[src/rtl/imem_pkg.sv]
// Shared types and defaults for the instruction-fetch slice: FSM states,
// queue entry layout and default memory geometry.
package imem_pkg;

  localparam int              IMEM_ADDR_W   = 32;
  localparam int              IMEM_DATA_W   = 32;
  localparam int              IMEM_DEPTH    = 100;
  localparam logic [31:0]     IMEM_RESET_PC = 32'd0;

  typedef enum logic [1:0] {
    BOOT = 2'd0,
    RUN  = 2'd1,
    HALT = 2'd2
  } state_t;

  typedef struct packed {
    logic [IMEM_ADDR_W-1:0] pc;
    logic [IMEM_DATA_W-1:0] instr;
  } fetch_entry_t;

endpackage

[src/rtl/imem_fetch_ctrl_fetch_queue.sv]
// Two-entry FIFO of fetch entries between the fetch sequencer and decode.
// A pop completes before a flush clears the queue; flush overrides push.
module fetch_queue
  import imem_pkg::*;
(
  input  logic         clk,
  input  logic         reset,
  input  logic         push,
  input  fetch_entry_t push_entry,
  input  logic         pop,
  input  logic         flush,
  output fetch_entry_t head,
  output logic         full,
  output logic         empty
);

  logic [1:0]   count;
  logic [1:0]   count_next;
  logic         pop_ok;
  logic         push_ok;
  fetch_entry_t slot0;
  fetch_entry_t slot1;

  assign empty   = (count == 2'd0);
  assign full    = (count == 2'd2);
  assign pop_ok  = pop & ~empty;
  assign push_ok = push & (~full | pop_ok);
  assign head    = slot0;

  always_comb begin
    count_next = count;
    if (flush) begin
      count_next = 2'd0;
    end else if (push_ok && !pop_ok) begin
      count_next = count + 2'd1;
    end else if (pop_ok && !push_ok) begin
      count_next = count - 2'd1;
    end
  end

  always_ff @(posedge clk) begin
    if (reset) begin
      count <= 2'd0;
    end else begin
      count <= count_next;
    end
  end

  // Entry storage carries no reset; occupancy is tracked by count alone.
  always_ff @(posedge clk) begin
    if (!flush) begin
      if (pop_ok) begin
        slot0 <= slot1;
        if (push_ok) begin
          if (count == 2'd1) begin
            slot0 <= push_entry;
          end else begin
            slot1 <= push_entry;
          end
        end
      end else if (push_ok) begin
        if (count == 2'd0) begin
          slot0 <= push_entry;
        end else begin
          slot1 <= push_entry;
        end
      end
    end
  end

endmodule

[src/rtl/imem_fetch_ctrl.sv]
// Instruction fetch sequencer: owns the PC, reads the async instruction memory
// and queues {pc,instr} toward decode. Define IMEM_LOADER_EN to let a boot loader share the memory port.
module imem_fetch_ctrl
  import imem_pkg::*;
#(
  parameter int                ADDR_W   = IMEM_ADDR_W,
  parameter int                DATA_W   = IMEM_DATA_W,
  parameter int                DEPTH    = IMEM_DEPTH,
  parameter logic [ADDR_W-1:0] RESET_PC = IMEM_RESET_PC
) (
  input  logic              clk,
  input  logic              reset,
  input  logic              redirect_valid,
  input  logic [ADDR_W-1:0] redirect_pc,
  output logic              out_valid,
  input  logic              out_ready,
  output logic [DATA_W-1:0] out_instr,
  output logic [ADDR_W-1:0] out_pc,
  output logic              fault,
  output logic [ADDR_W-1:0] mem_addr,
  input  logic [DATA_W-1:0] mem_rdata,
  output logic              mem_we,
  output logic [DATA_W-1:0] mem_wdata,
  input  logic              ld_valid,
  output logic              ld_ready,
  input  logic [ADDR_W-1:0] ld_addr,
  input  logic [DATA_W-1:0] ld_data
);

  localparam logic [ADDR_W-1:0] DEPTH_A = ADDR_W'(DEPTH);

  state_t            state;
  state_t            state_next;
  logic [ADDR_W-1:0] pc;
  logic [ADDR_W-1:0] pc_next;
  logic              fault_next;
  logic              fetch;
  logic              flush;
  logic              pop;
  logic              ld_grant;
  logic              q_full;
  logic              q_empty;
  fetch_entry_t      head;
  fetch_entry_t      push_entry;

`ifdef IMEM_LOADER_EN
  // Loader owns the memory port whenever it asks; out-of-range writes are acked but dropped.
  assign ld_grant  = ld_valid & ~reset;
  assign ld_ready  = ld_grant;
  assign mem_we    = ld_grant & (ld_addr < DEPTH_A);
  assign mem_wdata = ld_grant ? ld_data : '0;
  assign mem_addr  = ld_grant ? ld_addr : pc;
`else
  logic ld_unused;
  assign ld_unused = ^{ld_valid, ld_addr, ld_data};
  assign ld_grant  = 1'b0;
  assign ld_ready  = 1'b0;
  assign mem_we    = 1'b0;
  assign mem_wdata = '0;
  assign mem_addr  = pc;
`endif

  assign pop              = ~q_empty & out_ready;
  assign push_entry.pc    = pc;
  assign push_entry.instr = mem_rdata;

  always_ff @(posedge clk) begin
    if (reset) begin
      state <= BOOT;
      pc    <= RESET_PC;
      fault <= 1'b0;
    end else begin
      state <= state_next;
      pc    <= pc_next;
      fault <= fault_next;
    end
  end

  // Redirect beats fetch; a loader grant or a full queue without a pop stalls the PC.
  always_comb begin
    state_next = state;
    pc_next    = pc;
    fault_next = fault;
    fetch      = 1'b0;
    flush      = 1'b0;
    if (redirect_valid) begin
      flush   = 1'b1;
      pc_next = redirect_pc;
      if (redirect_pc < DEPTH_A) begin
        state_next = RUN;
        fault_next = 1'b0;
      end else begin
        state_next = HALT;
        fault_next = 1'b1;
      end
    end else begin
      case (state)
        BOOT: state_next = RUN;
        RUN: begin
          if (!ld_grant) begin
            if (pc >= DEPTH_A) begin
              state_next = HALT;
              fault_next = 1'b1;
            end else if (!q_full || pop) begin
              fetch   = 1'b1;
              pc_next = pc + ADDR_W'(1);
            end
          end
        end
        HALT: state_next = HALT;
        default: state_next = BOOT;
      endcase
    end
  end

  fetch_queue u_queue (
    .clk        (clk),
    .reset      (reset),
    .push       (fetch),
    .push_entry (push_entry),
    .pop        (pop),
    .flush      (flush),
    .head       (head),
    .full       (q_full),
    .empty      (q_empty)
  );

  assign out_valid = ~q_empty;
  assign out_pc    = q_empty ? '0 : head.pc;
  assign out_instr = q_empty ? '0 : head.instr;

endmodule

[config.mk]
export PLATFORM = ihp-sg13g2
export DESIGN_NAME = imem_fetch_ctrl
export DESIGN_NICKNAME = d
export VERILOG_FILES = /design/src/rtl/imem_pkg.sv /design/src/rtl/imem_fetch_ctrl_fetch_queue.sv /design/src/rtl/imem_fetch_ctrl.sv
export SDC_FILE = /design/constraint.sdc
export NUM_CORES = 1
export LEC_CHECK = 0
export BUFFER_PORTS_ARGS = -buffer_cell sg13g2_buf_2
export CORE_MARGIN = 25
export CORE_UTILIZATION = 34
export CTS_BUF_LIST = sg13g2_buf_4 sg13g2_buf_8 sg13g2_buf_16
export CTS_CLUSTER_DIAMETER = 30
export DETAILED_ROUTE_END_ITERATION = 7
export GPL_TIMING_DRIVEN = 0
export SYNTH_ARGS = -nofsm -noshare
export SYNTH_HDL_FRONTEND = slang
export SYNTH_SLANG_ARGS = --single-unit
[constraint.sdc]
create_clock -name clk -period 1.3 [get_ports clk]
set_input_delay 0.195 -clock clk [delete_from_list [all_inputs] [get_ports clk]]
set_output_delay 0.195 -clock clk [all_outputs]
set_load 0.05 [all_outputs]
* Yosys cells after proc, flatten, opt, wreduce, memory -nomap -nowiden
Index checks and enable logic that the tools add are counted.
** Cells by class
- Add/subtract/negate cells :: 3
- Magnitude comparators :: 2
- Equal/unequal tests :: 8
- Mux-type cells :: 31
- Bitwise gates (word level) :: 7
- Reduce and logical (&&, ||, !) cells :: 19
** Operators with widths (count)
- 64-bit 2-to-1 mux :: 10
- 32-bit 2-to-1 mux :: 6
- 32-bit by 1-bit adder with 32-bit output (second input constant) :: 1
- 32-bit by 7-bit >= comparator with 1-bit output (second input constant) :: 1
- 32-bit by 7-bit less-than comparator with 1-bit output (second input constant) :: 1
- 2-bit nonzero test :: 6
- 2-bit 2-to-1 mux :: 5
- 1-bit 2-to-1 mux :: 9
- 2-bit case mux with 3 select lines :: 1
- 3-bit AND reduction :: 2
- 2-bit by 1-bit == test with 1-bit output (second input constant) :: 2
- 2-bit == test (second input constant) :: 2
- 2-bit logical NOT :: 2
- 2-bit != test (second input constant) :: 2
- 4-bit AND reduction :: 1
- 1-bit AND :: 3
- 1-bit logical NOT :: 3
- 3-bit != test (second input constant) :: 1
- 1-bit inverter :: 3
- 2-bit by 1-bit adder with 2-bit output (second input constant) :: 1
- 1-bit logical AND :: 2
- 2-bit by 1-bit != test with 1-bit output (second input constant) :: 1
- 2-bit AND reduction :: 1
- 2-bit OR reduction :: 1
- other kinds (3) :: 3
** Storage, ports and cells
- Register bits after elaboration :: 165
- Bits of input ports :: 133
- Word-level logic and storage cells :: 78

* Logic depth before layout (Yosys ltp)
Gate-level depths: netlist (run 1).
- Depth in word-level cells :: 13
- Depth in mapped cells :: 10
- Mapped depth without buffers :: 6

* Hierarchy
Synthesis (run 1) repeated with hierarchy kept, for this count alone.
** Second synthesis, totals
- Cell total of the unflattened synthesis :: 652
- Area, all modules :: 14898.0 sq um
** Modules (own cells, without submodules)
- fetch_queue :: times used 1, cells an instance 369, area each 10797.5 sq um, seq. area each 6368.5 sq um
- imem_fetch_ctrl :: times used 1, cells an instance 283, area each 4100.5 sq um, seq. area each 1714.6 sq um

* Worst setup path after synthesis (run 1)
OpenSTA, ideal clock, no wires.
- Kind :: register -> register
- Start :: register pc[2], in the netlist mem_addr[2]
- End :: register u_queue.slot0 (netlist bit u_queue.head[62])
- Library setup time :: 122 ps
- Arrival :: 1383 ps
- Path slack :: -205 ps
- Stages on the path, launching flop included :: 10
- Buffers on the path :: 4
- Period minus slack after synthesis :: 1505 ps
- Cell sequence :: dfrbpq_1 buf_4 or3_1 and2_1 buf_2 nor4_2 or2_1 buf_8 buf_4 mux2_1
** On the way
- Word-level cells in the longest chain between the ends :: 7
- Elaborated cells between the ends (all ways) :: 9
** RTL lines
- start: declaration :: line imem_fetch_ctrl.sv:34 : logic [ADDR_W-1:0] pc;
- start signal: assignment :: line imem_fetch_ctrl.sv:74 : pc <= pc_next;
- 32-bit by 7-bit >= comparator with 1-bit output (*) :: line imem_fetch_ctrl.sv:101 : if (pc >= DEPTH_A) begin
- 1-bit 2-to-1 mux (*) :: line imem_fetch_ctrl.sv:101
- 1-bit 2-to-1 mux (*) :: line imem_fetch_ctrl.sv:97 : case (state)
- 1-bit 2-to-1 mux (*) :: line imem_fetch_ctrl.sv:86 : if (redirect_valid) begin
- 1-bit AND (*) :: line imem_fetch_ctrl_fetch_queue.sv:27 : assign push_ok = push & (~full | pop_ok);
- 2-bit nonzero test (no source line) / 64-bit 2-to-1 mux (equally long branches)
- 3-bit AND reduction (no source line) / 64-bit 2-to-1 mux (equally long branches)
- end signal: assignment :: line imem_fetch_ctrl_fetch_queue.sv:53 : slot0 <= slot1;
- end signal: assignment :: line imem_fetch_ctrl_fetch_queue.sv:56 : slot0 <= push_entry;
- end signal: assignment :: line imem_fetch_ctrl_fetch_queue.sv:63 : slot0 <= push_entry;
- end: declaration :: line imem_fetch_ctrl_fetch_queue.sv:21 : fetch_entry_t slot0;
Mark *: on every way between the ends. The rest lies on a longest branch, timed or not.
A chain may end at the register's enable or synchronous reset.

* Worst setup path in the final report (run 1)
- Start :: register pc[12], in the netlist mem_addr[12]
- End :: register u_queue.slot0 (netlist bit u_queue.head[1])
Same word-level chain as after synthesis.

==> results.cfg, run 1 <==
[synthesis]
synth-compound-area-share = 0.08773
synth-simple-area-share = 0.2536
synthMuxAreaShare = 0.07620
synth_top_cell_by_area = dfrbpq_1
synth_cell_types = 30
synthCells = 895
synth_comb_area_leader = simple AND/OR/NAND/NOR gates
syn-cell-area_sq_mm = 0.01572
ys_top_cells_by_count = 167 x and2_1, 165 x dfrbpq_1, 89 x buf_1, 74 x a21oi_1, 66 x mux2_1
synth_most_common_cell = and2_1
syn_area_per_cell_sq_um = 17.56
seq_area_frac_synth = 0.5143
synth.area.top_cells = dfrbpq_1 51%, and2_1 9.6%, mux2_1 7.6%
synth_ff_type = dfrbpq_1
synth-xor-area-share = 0.0009236
synth_top_area_share = 0.5143
ys_ff_latch = 165
synth.yosys.warnings = 1

[setup_path]
cp_max_fo = 8
end_kind = register
r2r_setup_slack_ps = -400
cp-endpoint = u_queue.head[1]
worstPathArrival_ps = 1940
startpoint_type = register
required_ps = 1540
crit_type = register to register
critPathLaunch = mem_addr[12]
reg2regPathDepth = 10
r2r_start = mem_addr[12]
timing.rr.end = u_queue.head[1]

[routing]
wirelength_mm = 44.42
drtAntennaViolNets = 0
drc = 0
vias_per_cell = 5.442
dr.pass1.iters = 4
wl_per_cell_um = 29.34
drt_iter0_drc = 499
vias = 8239

[floorplanning]
num_rows = 56
fp.dieW_um = 265
io_pins = 265
core_area_sq_mm = 0.04542
taps = 0
die_y_um = 265
die_area_sq_mm = 0.07023
initial_core_util = 0.3460

[placed_design]
port_buffers = 163
placedCellCount = 1328
place_ws_ps = -1234
dp_hpwl_mm = 32.79
gp_routability_congestion = 0.5787

[clocking]
clk_latency_ps = 370
numCtsBuffers = 49
cts_root_buf = buf_8
cts.path.max_buffers = 3
tritoncts = done
htree_levels = 5
cts_sinks = 165
clkTransAtPathRegs_ps = 30

[outcome]
status = finished with violations
violations = fanout limit, setup timing

[cells_and_area]
final_util = 0.5670
diodes = 0
stdcell_count = 1514
final_layout_size_suffix_gt1_frac = 0.2668
syn_to_final_growth_pct = 63.85
fin_nets = 1642

[timing]
drv_fanout = 1
layout_min_cycle_time_ps = 1699
period_share = 1.307
clock_skew_ps = 10.17
maxSlewHeadroom = 0.9019
rsz0062_at_grt = yes
setup_violations = 191
tightest_slew_ps = 246.0
timing.setup.tns_ps = -49140
final_hold_viol_count = 0
maxSlewViolCount = 0
timing.final.ws_setup_ps = -399.2
fmax_mhz = 588.5

[grt]
grt_usage = 0.08113
grt_start_max_net_pins = 17
grt_pass1_wl_mm = 63.71
antenna_found_initial = 0
grt_pass1_vias = 8431
grt_overflow = 0

[pwr]
power_mw = 13.47
power.density_mw_per_mm2 = 523.2
ir_drop_mv = 10.28
p_leak_nw = 1503

[worst_hold_path]
holdPathStages = 3
hp-class = input pin to register

[job]
drv_cap = 0
[state kept, by name, summed over array words and instances, names as in the netlist]
name / flops
state: 2
u_queue.head: 64
fault: 1
u_queue.slot1: 64
mem_addr: 32
u_queue.count: 2
[logic make-up after synthesis]
family / after synthesis
simple gates: 407
other cells: 2
flops: 165
mux: 66
buf+inv: 128
compound gates: 126
xor+xnor: 1
[worst max-delay path, cell delays in order (launching register included)]
cell,delay (ps)
dfrbpq_2,190
nor4_2,190
and4_2,240
nand4_1,160
buf_2,130
buf_8,80
buf_16,80
buf_16,70
buf_16,70
a221oi_1,220
a21oi_1,120
[through the flow]
step	instance area (sq um)	hold WS, ps
after floorplan	17530	258.5
after global placement	19000	266.9
after detailed placement	19530	268.8
after CTS	24120	0.2045
after global routing	25750	2.809
final	25750	30.22
[routing by layer]
metal	vias to the layer above	share of wire	track usage	routed length [um]
Metal1	4295	-	-	-
Metal2	3741	0.54	0.2014	23910
Metal3	203	0.44	0.1301	19370
Metal4	0	0.026	0.0001242	1145
Metal5	-	0	0	0
[report_power, final]
part | total (mW) | switching [mW] | internal, mW
Clock | 5.41 | 1.75 | 3.67
Sequential | 7.17 | 0.0722 | 7.10
Combinational | 0.891 | 0.537 | 0.353
[placed cells by master, fill, tap and decap left out, types with 4 or more instances in the layout]
cell type      count
a22oi_1            5
or2_1              4
nand3_1            6
a221oi_1          41
nand2_1           56
a21oi_1           70
inv_1             16
nor4_1            11
nand4_1            7
buf_1            139
tiehi            165
dlygate4sd3_1     55
buf_2            129
buf_8            111
tielo             34
nor3_1            49
a21oi_2            4
o21ai_1            5
buf_4             24
mux2_1            66
dfrbpq_2          26
and2_2            14
and4_1            35
dfrbpq_1         139
nor2_1            20
and3_1            27
and2_1           153
buf_16            74
nor4_2            10
[worst min-delay path by stage]
stage / endpoint / slack, ps / startpoint
6_report: mem_addr[24] / 30 / redirect_pc[24]
5_1_grt: mem_addr[11] / 3 / redirect_pc[11]
4_1_cts: u_queue.slot1[5] / 0.2 / mem_rdata[5]
3_5_place_dp: u_queue.slot1[49] / 270 / u_queue.slot1[49]
3_3_place_gp: u_queue.slot1[44] / 270 / u_queue.slot1[44]
2_1_floorplan: u_queue.slot1[44] / 260 / u_queue.slot1[44]
[final cells by class]
class / count / area (sq um)
fillers: 2320 / 19670
plain buffers: 112 / 1671
flip-flops and latches: 165 / 8130
clock inverters: 7 / 38.10
clock buffers: 49 / 1504
multi-input cells: 600 / 6675
inverters: 11 / 63.50
tie cells: 199 / 1444
repair buffers: 371 / 6225
[repair_timing]
item | CTS | global route
pin swaps | 93 | 35
setup buffers | 52 | 42
hold endpoints to repair | 25 | 30
hold buffers | 25 | 30
endpoints found under the setup margin | 202 | 205
gates resized for setup | 289 | 107
(Power assumes the default switching activity.)
==> run 2, diff against run 1 <==
CAP_MARGIN = 5   (was not set)
CORE_MARGIN = 30   (was 25)
TNS_END_PERCENT = 1   (was not set)
==> results.cfg, run 2 (synthesis gave the netlist of run 1 again) <==
[floorplanning]
die_area_sq_mm = 0.07563
num_rows = 56
core_area_sq_mm = 0.04542
die_y_um = 275
io_pins = 265
initial_core_util = 0.3460
taps = 0
fp.dieW_um = 275

[pwr]
clockPowerShare = 0.403
intPower_mw = 11.05
ir_drop_mv = 6.024
power.density_mw_per_mm2 = 575.2
power_mw = 13.35
switching_share = 0.1721
seqPwrFrac = 0.537
p_switching_mw = 2.299
p_leak_nw = 1584
p_comb_frac = 0.060

[cells_and_area]
final_layout_size_suffix_gt1_frac = 0.2448
fillers = 2541
diodes = 0
syn_to_final_growth_pct = 47.71
stdcell_count = 1430
fin_nets = 1558
layout_common_cells = 165 x tiehi, 159 x and2_1, 141 x dfrbpq_1
final_util = 0.5111
final_common_cell = tiehi

[placed_design]
placedCellCount = 1327
gp_routability_congestion = 0.5733
dp_hpwl_mm = 34.35
port_buffers = 163
place_ws_ps = -986.2

[setup_path]
required_ps = 1530
cp_max_fo = 8
worstPathArrival_ps = 1900
startpoint_type = register
r2r_setup_slack_ps = -370
end_kind = register
cp_slowest_cell = a221oi_1
path_cells = nor4_2 > buf_1 > and4_2 > nand4_1 > buf_2 > buf_8 > buf_16 > buf_16 > buf_16 > a221oi_1 > a21oi_1
cp_slowest_stage_delay_ps = 200
cp_common_cell = buf_16
crit_type = register to register

[timing]
fmax_mhz = 599.2
holdWs_ps = 23.65
timing.final.ws_setup_ps = -368.9
clock_skew_ps = 26.35
rsz0062_at_grt = yes
setup_violations = 197
layout_min_cycle_time_ps = 1669
maxSlewHeadroom = 0.8661
drv_fanout = 1
period_share = 1.284
tightest_slew_ps = 335.8
maxSlewViolCount = 0
final_hold_viol_count = 0

[clocking]
clkTransAtPathRegs_ps = 30
tritoncts = done
cts_sinks = 165
cts_root_buf = buf_8
htree_levels = 5
cts.path.max_buffers = 3
clk_latency_ps = 380
numCtsBuffers = 49

[routing]
drt-metal2-wl_mm = 23.66
wl_per_cell_um = 30.20
vias_per_cell = 5.440
routed-wl-metal4_um = 923
vias = 7779
drc = 0
drt_iter0_drc = 400
route.metal3.wl_mm = 18.60
wirelength_mm = 43.19
drtAntennaViolNets = 0
dr.pass1.iters = 6

[job]
drv_cap = 0

[grt]
grt_start_max_net_pins = 17
grt_pass1_vias = 8247
grt_usage = 0.07418
grt_pass1_wl_mm = 63.50
grt_overflow = 0
antenna_found_initial = 0

[worst_hold_path]
hp-class = input pin to register

[outcome]
violations = fanout limit, setup timing
status = finished with violations
-- run 2: changes by cell type in the layout (fill, tap and decap cells not counted), sizes merged --
| cell | before | now |
|---|---|---|
| buf | 477 | 422 |
| dlygate4sd3 | 55 | 26 |
-- run 2: power by group through the flow --
stage / Clock (mW) / Combinational, mW / Sequential (mW)
finish: 5.39 / 0.799 / 7.17
floorplan: 0 / 0.395 / 7.29
global placement: 0 / 0.681 / 7.22
detailed placement: 0 / 0.704 / 7.23
CTS: 5.46 / 0.756 / 7.17
global route: 5.71 / 0.870 / 7.18
-- run 2: what timing repair did --
action | in CTS | in global routing
pin swaps | 77 | 20
setup buffers | 19 | 4
endpoints found under the setup margin | 202 | 203
endpoints found under the hold margin | 17 | 9
hold buffers | 17 | 9
gates resized for setup | 243 | 37
-- run 2: through the flow --
stage | TNS (ps) | area [sq um]
final | -35390 | 23220
after global routing | -52300 | 23220
after CTS | -35130 | 22730
after detailed placement | -111580 | 19250
after global placement | -50950 | 18720
after floorplan | -8389 | 17250
-- run 2: worst max-delay path, delay by kind of cell, from the launching register on --
kind            cells  cell delay [ps]
buf+inv             6              530
simple gates        3              490
compound gates      2              310
flops               1              190
-- run 2: final timing paths --
path / from / to / depth (start not counted)
setup / recovery: mem_addr[14] / u_queue.head[35] / 11
hold / removal: redirect_pc[24] / mem_addr[24] / 3
setup reg to reg: mem_addr[14] / u_queue.head[35] / 11
hold reg to reg: u_queue.slot1[48] / u_queue.slot1[48] / 1
-- run 2: area by class of cell --
class / count / area [sq um] / area share
Clock buffer: 49 / 1504 / 0.06479
Tie cell: 199 / 1444 / 0.06221
Buffer: 114 / 1281 / 0.05518
Clock inverter: 7 / 38.10 / 0.001641
Multi-Input combinational cell: 600 / 6632 / 0.2857
Inverter: 11 / 61.69 / 0.002657
Sequential cell: 165 / 8127 / 0.3501
Timing Repair Buffer: 285 / 4128 / 0.1778
-- run 2: routing by layer --
layer,track usage,vias to the layer above,share of wire
Metal1,-,4130,-
Metal2,0.1871,3492,0.55
Metal3,0.1159,157,0.43
Metal4,0.001182,0,0.021
Metal5,0,-,0
==> run 3, diff against run 2 <==
CORE_MARGIN = not set   (was 30)
CTS_BUF_LIST = sg13g2_buf_2   (was sg13g2_buf_4 sg13g2_buf_8 sg13g2_buf_16)
==> results.cfg, run 3 (synthesis gave the netlist of run 1 again) <==
[floorplanning]
die_area_sq_mm = 0.06250
core_area_sq_mm = 0.04542
initial_core_util = 0.3460
die_y_um = 250
io_pins = 265
taps = 0
fp.dieW_um = 250
num_rows = 56

[grt]
grt_start_max_net_pins = 17
grt_pass1_vias = 8184
antenna_found_initial = 0
grt_pass1_wl_mm = 59.98
grt_overflow = 0
grt_usage = 0.08461

[pwr]
ir_drop_mv = 7.400
p_leak_nw = 1578
power.density_mw_per_mm2 = 437.6

[clocking]
clkTransAtPathRegs_ps = 60
numCtsBuffers = 49
cts_root_buf = buf_2
cts_sinks = 165
tritoncts = done
clk_latency_ps = 440
cts.path.max_buffers = 3
htree_levels = 5

[timing]
period_share = 1.251
clock_skew_ps = 23.20
tightest_slew_ps = 314.1
fmax_mhz = 614.8
final_hold_viol_count = 0
maxSlewHeadroom = 0.8747
holdWs_ps = 66.44
timing.final.ws_setup_ps = -326.5
rsz0062_at_grt = yes
layout_min_cycle_time_ps = 1627
timing.setup.tns_ps = -39490
maxSlewViolCount = 0
setup_violations = 195
drv_fanout = 1

[setup_path]
path_cells = nor4_2 > buf_1 > and4_2 > nand4_1 > buf_2 > buf_8 > buf_16 > buf_16 > buf_16 > a221oi_1 > a21oi_1
r2r_setup_slack_ps = -330
cp_slowest_stage_delay_ps = 200
worstPathArrival_ps = 1930
required_ps = 1600
startpoint_type = register
reg2regPathDepth = 11
end_kind = register
crit_type = register to register
cp_max_fo = 8
cp_slowest_cell = dfrbpq_2
cp_common_cell = buf_16

[cells_and_area]
fillers = 2603
syn_to_final_growth_pct = 45.24
layout_common_cells = 176 x buf_2, 165 x tiehi, 147 x and2_1
diodes = 0
final_layout_size_suffix_gt1_frac = 0.2473
postLayoutCellArea_sq_mm = 0.02283
fin_nets = 1601
final_common_cell = buf_2

[placed_design]
gp_routability_congestion = 0.5697
port_buffers = 163
dpl_cell_area_sq_mm = 0.01925
dp_hpwl_mm = 31.25
place_ws_ps = -968.9

[outcome]
violations = fanout limit, setup timing
status = finished with violations

[routing]
route.metal3.wl_mm = 17.63
drc = 0
wl_per_cell_um = 27.41
dr.pass1.iters = 4
vias = 7878
routed-wl-metal4_mm = 1.058
wirelength_mm = 40.34
drtAntennaViolNets = 0
drt-metal2-wl_mm = 21.62
vias_per_cell = 5.352
drt_iter0_drc = 349

[worst_hold_path]
holdPathStages = 2
hp-class = input pin to register

[job]
drv_cap = 0
run 3: cell types whose count changed in the layout (fill, tap and decap cells not counted), moves of 2 or more:
| cell | before | now |
|---|---|---|
| inv_4 | 0 | 2 |
| inv_1 | 17 | 14 |
| buf_1 | 122 | 128 |
| and2_1 | 159 | 147 |
| dfrbpq_1 | 141 | 139 |
| dlygate4sd3_1 | 26 | 66 |
| and2_2 | 8 | 20 |
| buf_16 | 34 | 19 |
| dfrbpq_2 | 24 | 26 |
| buf_2 | 130 | 176 |
| buf_8 | 100 | 59 |
| buf_4 | 36 | 44 |
run 3: worst max-delay path: cells and delay by family (launching register included):
kind                   cells  cell delay, ps
buffers and inverters      6             540
and+or+nand+nor            3             470
AOI/OAI and AO/OA          2             300
DFF                        1             200
run 3: metrics by stage:
stage	power, mW	instances	util
after CTS	9.996	1467	0.4926
after floorplan	7.686	1092	-
after detailed placement	7.925	1328	0.4239
final	9.989	1472	0.5026
after global routing	10.32	1472	0.5026
after global placement	7.900	1255	0.4123
run 3: final timing paths:
check               startpoint           endpoint
min reg2reg  u_queue.slot1[59]  u_queue.slot1[59]
max reg2reg       mem_addr[12]    u_queue.head[7]
max               mem_addr[12]    u_queue.head[7]
min                      reset        mem_addr[2]
run 3: what timing repair did:
action                                  CTS  global route
pin swaps                                82            23
setup buffers                            21             5
endpoints found under the setup margin  202           204
endpoints found under the hold margin    65             0
hold buffers                             66             0
gates resized for setup                 237            54
run 3: per-layer routing:
layer,vias up,global-route usage,part of all wire
Metal5,-,0,0.00087
Metal2,3533,0.2091,0.54
Metal4,6,0.001391,0.026
Metal1,4192,-,-
Metal3,147,0.1352,0.44
run 3: area by class of cell:
class | count | area [sq um] | area share
Tie cell | 199 | 1444 | 0.06327
Multi-Input combinational cell | 600 | 6659 | 0.2917
Clock buffer | 50 | 453.6 | 0.01987
Clock inverter | 5 | 27.22 | 0.001192
Inverter | 11 | 70.76 | 0.003100
Sequential cell | 165 | 8130 | 0.3562
Buffer | 114 | 1323 | 0.05794
Timing Repair Buffer | 328 | 4719 | 0.2067
run 3: power by group:
group | internal [mW] | switching (mW) | total (mW)
clock network | 0.772 | 1.25 | 2.02
logic | 0.359 | 0.514 | 0.873
registers | 7.03 | 0.0702 | 7.10
